==> config.mk <==
export PLATFORM = ihp-sg13g2
export DESIGN_NAME = pwm_capture
export DESIGN_NICKNAME = d
export VERILOG_FILES = /design/src/rtl/pwm_capture.sv
export SDC_FILE = /design/constraint.sdc
export NUM_CORES = 1
export LEC_CHECK = 0
export BUFFER_PORTS_ARGS = -buffer_cell sg13g2_buf_4
export CAP_MARGIN = 20
export CORE_MARGIN = 35
export CORE_UTILIZATION = 58
export CTS_BUF_LIST = sg13g2_buf_2
export DETAILED_ROUTE_END_ITERATION = 10
export HOLD_SLACK_MARGIN = 0.05
export PLACE_DENSITY = 0.86
export RECOVER_POWER = 50
export SYNTH_ARGS = -nofsm -noshare
export SYNTH_HDL_FRONTEND = slang
export SYNTH_SLANG_ARGS = --single-unit
export TNS_END_PERCENT = 10
==> constraint.sdc <==
create_clock -name clk -period 2 [get_ports clk]
set_input_delay 0.1 -clock clk [delete_from_list [all_inputs] [get_ports clk]]
set_output_delay 0.1 -clock clk [all_outputs]
set_load 0.05 [all_outputs]
==> src/rtl/pwm_capture.sv <==
// PWM line decoder: measures high time and period of each pulse, recovers the
// 8-bit duty code with a sequential divider and flags loss of signal.
module pwm_capture #(
   parameter int unsigned CLK_FREQ        = 100000000,
   parameter int unsigned PWM_FREQ        = 20000,
   parameter int unsigned TIMEOUT_PERIODS = 4
) (
   input  logic        clk,
   input  logic        reset,
   input  logic        pwm_in,
   output logic [7:0]  duty_cycle,
   output logic [31:0] period,
   output logic        duty_valid,
   output logic        signal_lost,
   output logic        overrun
);

   localparam int unsigned MAX_COUNT = CLK_FREQ / PWM_FREQ;
   localparam logic [31:0] TIMEOUT   = 32'(TIMEOUT_PERIODS * MAX_COUNT);
   localparam logic [39:0] DIVISOR   = 40'(MAX_COUNT);

   typedef enum logic [1:0] {WAIT_RISE, MEAS_HIGH, MEAS_LOW} state_t;

   state_t      state;
   logic        s_meta, s, s_d;
   logic        rise, fall, timeout;
   logic [31:0] high_cnt, per_cnt, idle_cnt;

   logic        busy, div_sat;
   logic [3:0]  div_cnt;
   logic [39:0] rem, dsor;
   logic [7:0]  quot;

   function automatic logic [31:0] sat_inc(input logic [31:0] v);
      return (v == '1) ? v : v + 32'd1;
   endfunction

   always_ff @(posedge clk or negedge reset) begin
      if (!reset) begin
         s_meta <= 1'b0;
         s      <= 1'b0;
         s_d    <= 1'b0;
      end else begin
         s_meta <= pwm_in;
         s      <= s_meta;
         s_d    <= s;
      end
   end

   assign rise    = s & ~s_d;
   assign fall    = ~s & s_d;
   assign timeout = !(rise || fall) && (idle_cnt == TIMEOUT);

   always_ff @(posedge clk or negedge reset) begin
      if (!reset) begin
         state       <= WAIT_RISE;
         high_cnt    <= '0;
         per_cnt     <= '0;
         idle_cnt    <= '0;
         busy        <= 1'b0;
         div_sat     <= 1'b0;
         div_cnt     <= '0;
         rem         <= '0;
         dsor        <= '0;
         quot        <= '0;
         duty_cycle  <= '0;
         period      <= '0;
         duty_valid  <= 1'b0;
         signal_lost <= 1'b1;
         overrun     <= 1'b0;
      end else begin
         duty_valid <= 1'b0;
         overrun    <= 1'b0;

         if (rise || fall)
            idle_cnt <= '0;
         else
            idle_cnt <= sat_inc(idle_cnt);

         case (state)
            WAIT_RISE: begin
               if (rise) begin
                  high_cnt <= 32'd1;
                  per_cnt  <= 32'd1;
                  state    <= MEAS_HIGH;
               end
            end
            MEAS_HIGH: begin
               per_cnt <= sat_inc(per_cnt);
               if (fall) begin
                  state <= MEAS_LOW;
                  if (busy) begin
                     overrun <= 1'b1;
                  end else begin
                     busy    <= 1'b1;
                     div_cnt <= '0;
                     div_sat <= (high_cnt >= MAX_COUNT);
                     rem     <= {high_cnt, 8'h00} + DIVISOR - 40'd1;
                     dsor    <= DIVISOR << 7;
                     quot    <= '0;
                  end
               end else begin
                  high_cnt <= sat_inc(high_cnt);
               end
            end
            MEAS_LOW: begin
               if (rise) begin
                  period   <= per_cnt;
                  per_cnt  <= 32'd1;
                  high_cnt <= 32'd1;
                  state    <= MEAS_HIGH;
               end else begin
                  per_cnt <= sat_inc(per_cnt);
               end
            end
            default: state <= WAIT_RISE;
         endcase

         if (timeout) begin
            state       <= WAIT_RISE;
            signal_lost <= 1'b1;
            duty_cycle  <= s ? 8'hFF : 8'h00;
         end

         // Divider sits after the timeout so a completing result overrides the forced code.
         if (busy) begin
            if (div_cnt == 4'd8) begin
               busy        <= 1'b0;
               duty_cycle  <= div_sat ? 8'hFF : quot;
               duty_valid  <= 1'b1;
               signal_lost <= 1'b0;
            end else begin
               if (rem >= dsor) begin
                  rem  <= rem - dsor;
                  quot <= {quot[6:0], 1'b1};
               end else begin
                  quot <= {quot[6:0], 1'b0};
               end
               dsor    <= dsor >> 1;
               div_cnt <= div_cnt + 4'd1;
            end
         end
      end
   end

endmodule

* After elaboration in Yosys (flattened, before gate mapping)
Index checks and enable logic that the tools add are counted.
Storage, ports and cells: register bits after elaboration 238, output and inout bits 43, word-level logic and storage cells 110
Operators by class: add/subtract/negate cells 7, magnitude comparators 2, eq/ne operators 14, multiplexer cells 52, bitwise operators 5, reductions and logical operators 12
Operators by type and width (count):
- 2-to-1 mux 40 bit | 11
- 2-to-1 mux 32 bit | 7
- adder 32 x 1 -> 32 bit, second input constant | 3
- == test 32 bit, second input constant | 3
- case mux 32 bit (3 select lines) | 1
- 2-to-1 mux 8 bit | 10
- case mux 32 bit (2 select lines) | 1
- adder 40 x 13 -> 40 bit, second input constant | 1
- greater-or-equal comparator 40 bit | 1
- subtractor 40 x 1 -> 40 bit, second input constant | 1
- subtractor 40 bit | 1
- == test 32 x 15 -> 1 bit, second input constant | 1
- greater-or-equal comparator 32 x 13 -> 1 bit, second input constant | 1
- 2-to-1 mux 4 bit | 5
- 2-to-1 mux 1 bit | 13
- != test 2 bit, second input constant | 4
- 2-to-1 mux 2 bit | 3
- AND reduction 2 bit | 3
- adder 4 x 1 -> 4 bit, second input constant | 1
- == test 4 bit, second input constant | 1
- case mux 2 bit (2 select lines) | 1
- AND reduction 4 bit | 1
- != test 3 x 1 -> 1 bit, second input constant | 1
- != test 3 bit, second input constant | 1
- 13 further kinds | 16

* Logic depth before layout (Yosys ltp)
word-level depth 8, depth in mapped cells 20, gate-level depth less buffers 12

* Worst setup path after synthesis
No wires, ideal clock.
kind reg-to-reg, start reg dsor[1], end reg rem[29], arrival time 1.928 ns, data required time 1.883 ns, setup slack -0.045 ns, cell stages (with the launch flop) 21, buffers on the path 8, period minus slack after synthesis 2.045 ns, cells stage by stage dfrbpq_1 buf_8 nand2b_1 a21o_1 buf_4 o21ai_1 buf_2 a221oi_1 buf_4 nor3_2 nor4_2 o21ai_1 and3_1 buf_8 a21o_1 buf_8 nand3_1 buf_8 buf_16 o21ai_1 a21o_1
On the way: word-level cells in the longest chain between the ends 4, elaborated cells on any way between the ends 5, classes of those cells add/sub (1); order compare (1); mux (3)
RTL lines:
- start, declared | RTL line 31 | logic [39:0] rem, dsor;
- start signal, assigned | RTL line 99 | dsor <= DIVISOR << 7;
- start signal, assigned | RTL line 139 | dsor <= dsor >> 1;
- subtractor 40 bit / greater-or-equal comparator 40 bit (equally long branches) | RTL line 134, 133
- 2-to-1 mux 40 bit (*) | RTL line 133 | if (rem >= dsor) begin
- 2-to-1 mux 40 bit (*) | RTL line 127 | if (div_cnt == 4'd8) begin
- 2-to-1 mux 40 bit (*) | RTL line 126 | if (busy) begin
- end signal, assigned | RTL line 98 | rem <= {high_cnt, 8'h00} + DIVISOR - 40'd1;
- end signal, assigned | RTL line 134 | rem <= rem - dsor;
- end, declared | RTL line 31
Every way passes the cells marked *; elsewhere a longest branch is shown, timed or not. A chain may end at the register's enable or synchronous reset.

* Worst setup path in the final report
start reg rem[26], end reg rem[10]
On the way: word-level cells in the longest chain between the ends 4
RTL lines (RTL line):
- greater-or-equal comparator 40 bit | 133
- 2-to-1 mux 40 bit | 133
- 2-to-1 mux 40 bit | 127
- 2-to-1 mux 40 bit | 126
No other way between the ends.

==> results.yml <==
run_status:
  run_status: "finished, violations left"
  failed_checks: "negative setup slack"
layout:
  fillers: 2278
  most-common-layout-cells: "297 x buf_1, 226 x dfrbpq_1, 209 x o21ai_1"
  layout.nets: 2046
  instances_no_fill: 2074
  drive_above_1_share_pct: 10.0
  design_area_sq_um: 28900
  final_common_cell: "buf_1"
  layout-area-overhead-vs-synth_pct: 6.35
  antenna-diode-count: 0
  utilization_pct: 63.2
detailed_routing:
  antenna_violating_nets_post_route: 0
  detailed_router_iteration_count_before_antenna_repair: 5
  wire_per_inst_microns: 25.1
  initial_drc_count: 1105
  vias: 13500
  route.detailed.vias_per_inst: 6.53
  detail_route.wirelength_microns: 52000
  drc: 0
grt:
  grtUsageTotal_pct: 8.02
  first_global_vias: 13000
  grt_overflow: 0
  grt_antenna_before_repair: 1
  grt_max_degree: 9
  grt_first_pass_wirelength_microns: 81300
clocking:
  cts_tree: "built"
  worstSkewPairLatency_ns: 0.47
  cts-root-buf: "buf_2"
  sink_count: 238
  cts_buffers: 64
  cts.htree.levels: 3
  cts_buffer_depth: 3
  clkSlewWorstSetupHoldPaths_ns: 0.07
floorplanning:
  initial_utilization_pct: 59.4
  fp-row-count: 56
  die-width_microns: 286
  design.core.area_sq_um: 45700
  ioPinCount: 46
  well_tap_cell_count: 0
  die_area_sq_um: 82000
  fp.dieH_microns: 286
sta:
  finalSetupViolCount: 41
  slew_headroom_pct: 73.5
  timing_worst_slew_pin_value_ns: 0.663
  setup_ws_ns: -0.353
  hold_viol_final: 0
  drv_fanout: 0
  maxClockFrequency_ghz: 0.425
  rsz0062_at_grt: "true"
  timing.final.max_slew_violations: 0
  holdWs_ns: 0.202
  tcrit_tclk_final_pct: 118
  setup-tns-final_ns: -11.96
  skew_ns: 0.0424
  min_period_ns: 2.35
setup_path:
  arrival_time_at_the_worst_endpoint_ns: 2.65
  crit_required_ns: 2.29
  cp-start-kind: "flip-flop"
  worst-setup-path-type: "flip-flop to flip-flop"
  timing.critical_path.fanout_max: 8
  cp-end-kind: "flip-flop"
logic_synthesis:
  synth.avg_cell_area_sq_um: 14.7
  post_synth_num_cell_types: 37
  mapped_area_sq_um: 27200
  synthesis.yosys.warnings: 1
  synth-seq-cells: 238
  synth.top_cell.area_share_pct: 42.9
  synthDominantAreaCellType: "dfrbpq_1"
  postSynthCellCount: 1844
  postSynthNetCount: 1847
  synth-seq-area-share_pct: 42.9
  ys_top_cells_by_area: "dfrbpq_1 43%, o21ai_1 7.0%, xnor2_1 4.8%"
  synth-main-ff-cell: "dfrbpq_1"
job:
  maxCapViolCount: 0
place:
  placedInstanceArea_sq_um: 27700
  detailedPlace.worstSlack_ns: -0.183
  post-dp-hpwl_microns: 40200
  placed_cells: 1947
  place_congestion: 0.504
  portBuffers: 45
hold_path:
  worstHoldPathType: "flip-flop to flip-flop"
power_and_ir_drop:
  total_power_mw: 16.5
  ir_drop_v: 0.0262
  power_per_cell_area_nw_per_um2: 572
  total_leakage_power_nw: 1210
==> what timing repair did <==
item / 4_1_cts / 5_1_grt
hold buffers: 2 / 1
gates resized for setup: 25 / 41
pin swaps: 17 / 44
setup buffers: 21 / 10
setup endpoints to repair: 62 / 82
cloned: 0 / 0
hold endpoints to repair: 6 / 1
==> worst max-delay path, cell delays in order, from the launching register on <==
cell	delay (ns)
dfrbpq_2	0.21
xnor2_1	0.09
nand4_1	0.19
buf_1	0.12
buf_1	0.07
buf_1	0.06
nor3_1	0.17
a221oi_1	0.14
o21ai_1	0.22
o21ai_1	0.16
and3_2	0.15
a21o_1	0.16
nand2_2	0.10
buf_8	0.11
buf_8	0.08
and3_1	0.11
a221oi_1	0.04
==> path summary, 6_finish.rpt <==
path | end | slack (ns) | depth (start not counted) | start
worst min-delay path | s$_DFF_PN0_ | 0.20 | 0 | s_meta$_DFF_PN0_
min in group asynchronous | idle_cnt[23]$_DFFE_PN0P_ | 0.57 | 3 | reset
worst max-delay path | rem[10]$_DFF_PN0_ | -0.35 | 16 | rem[26]$_DFF_PN0_
max in group asynchronous | div_cnt[3]$_DFF_PN0_ | 0.66 | 6 | reset
worst max register to register | rem[10]$_DFF_PN0_ | -0.35 | 16 | rem[26]$_DFF_PN0_
worst min register to register | s$_DFF_PN0_ | 0.20 | 0 | s_meta$_DFF_PN0_
==> report_power, final <==
group / total [mW] / internal [mW] / switching, mW
clock: 1.89 / 0.689 / 1.20
sequential: 7.91 / 7.51 / 0.396
combinational: 6.71 / 2.92 / 3.79
total: 16.5 / 11.1 / 5.39
==> per-layer routing <==
layer / routed length (microns) / GRT usage (%) / part of all wire [%]
Metal2: 26400 / 20.2 / 51
Metal3: 22200 / 12.4 / 43
Metal4: 3290 / 0.287 / 6.3
Metal5: 96 / 0 / 0.18
==> final cells by class <==
type / count / area [sq um] / area share, %
repair buffers: 376 / 3340 / 11.6
flip-flops and latches: 238 / 11700 / 40.4
clock buffers: 65 / 590 / 2.04
multi-input cells: 1244 / 12400 / 43.1
clock inverters: 32 / 185 / 0.641
inverters: 119 / 648 / 2.24
==> logic make-up after synthesis <==
logic type,share of synthesized area (%)
AO/OA/AOI/OAI,13.9
buffers and inverters,11.6
AND/OR/NAND/NOR,23.2
XOR/XNOR,6.95
flip-flops,42.9
multiplexers,1.40
==> cell usage after synthesis, types with 22 or more instances <==
master,number
a21o_1,29
a21oi_1,79
a22oi_1,37
and2_1,28
and3_1,22
buf_1,149
buf_2,47
buf_4,22
dfrbpq_1,238
inv_1,119
nand2_1,154
nand2b_1,55
nand3_1,88
nand4_1,28
nor2_1,174
nor2b_1,35
nor3_1,50
nor4_1,26
o21ai_1,209
xnor2_1,89
xor2_1,41
==> registers in the layout, indices dropped and copies added, names as in the netlist, 2 cells and up <==
name,cells
high_cnt,32
rem,40
per_cnt,32
duty_cycle,8
div_cnt,4
idle_cnt,32
quot,8
state,2
period,32
dsor,40
Power figures use the tool's default switching activity.
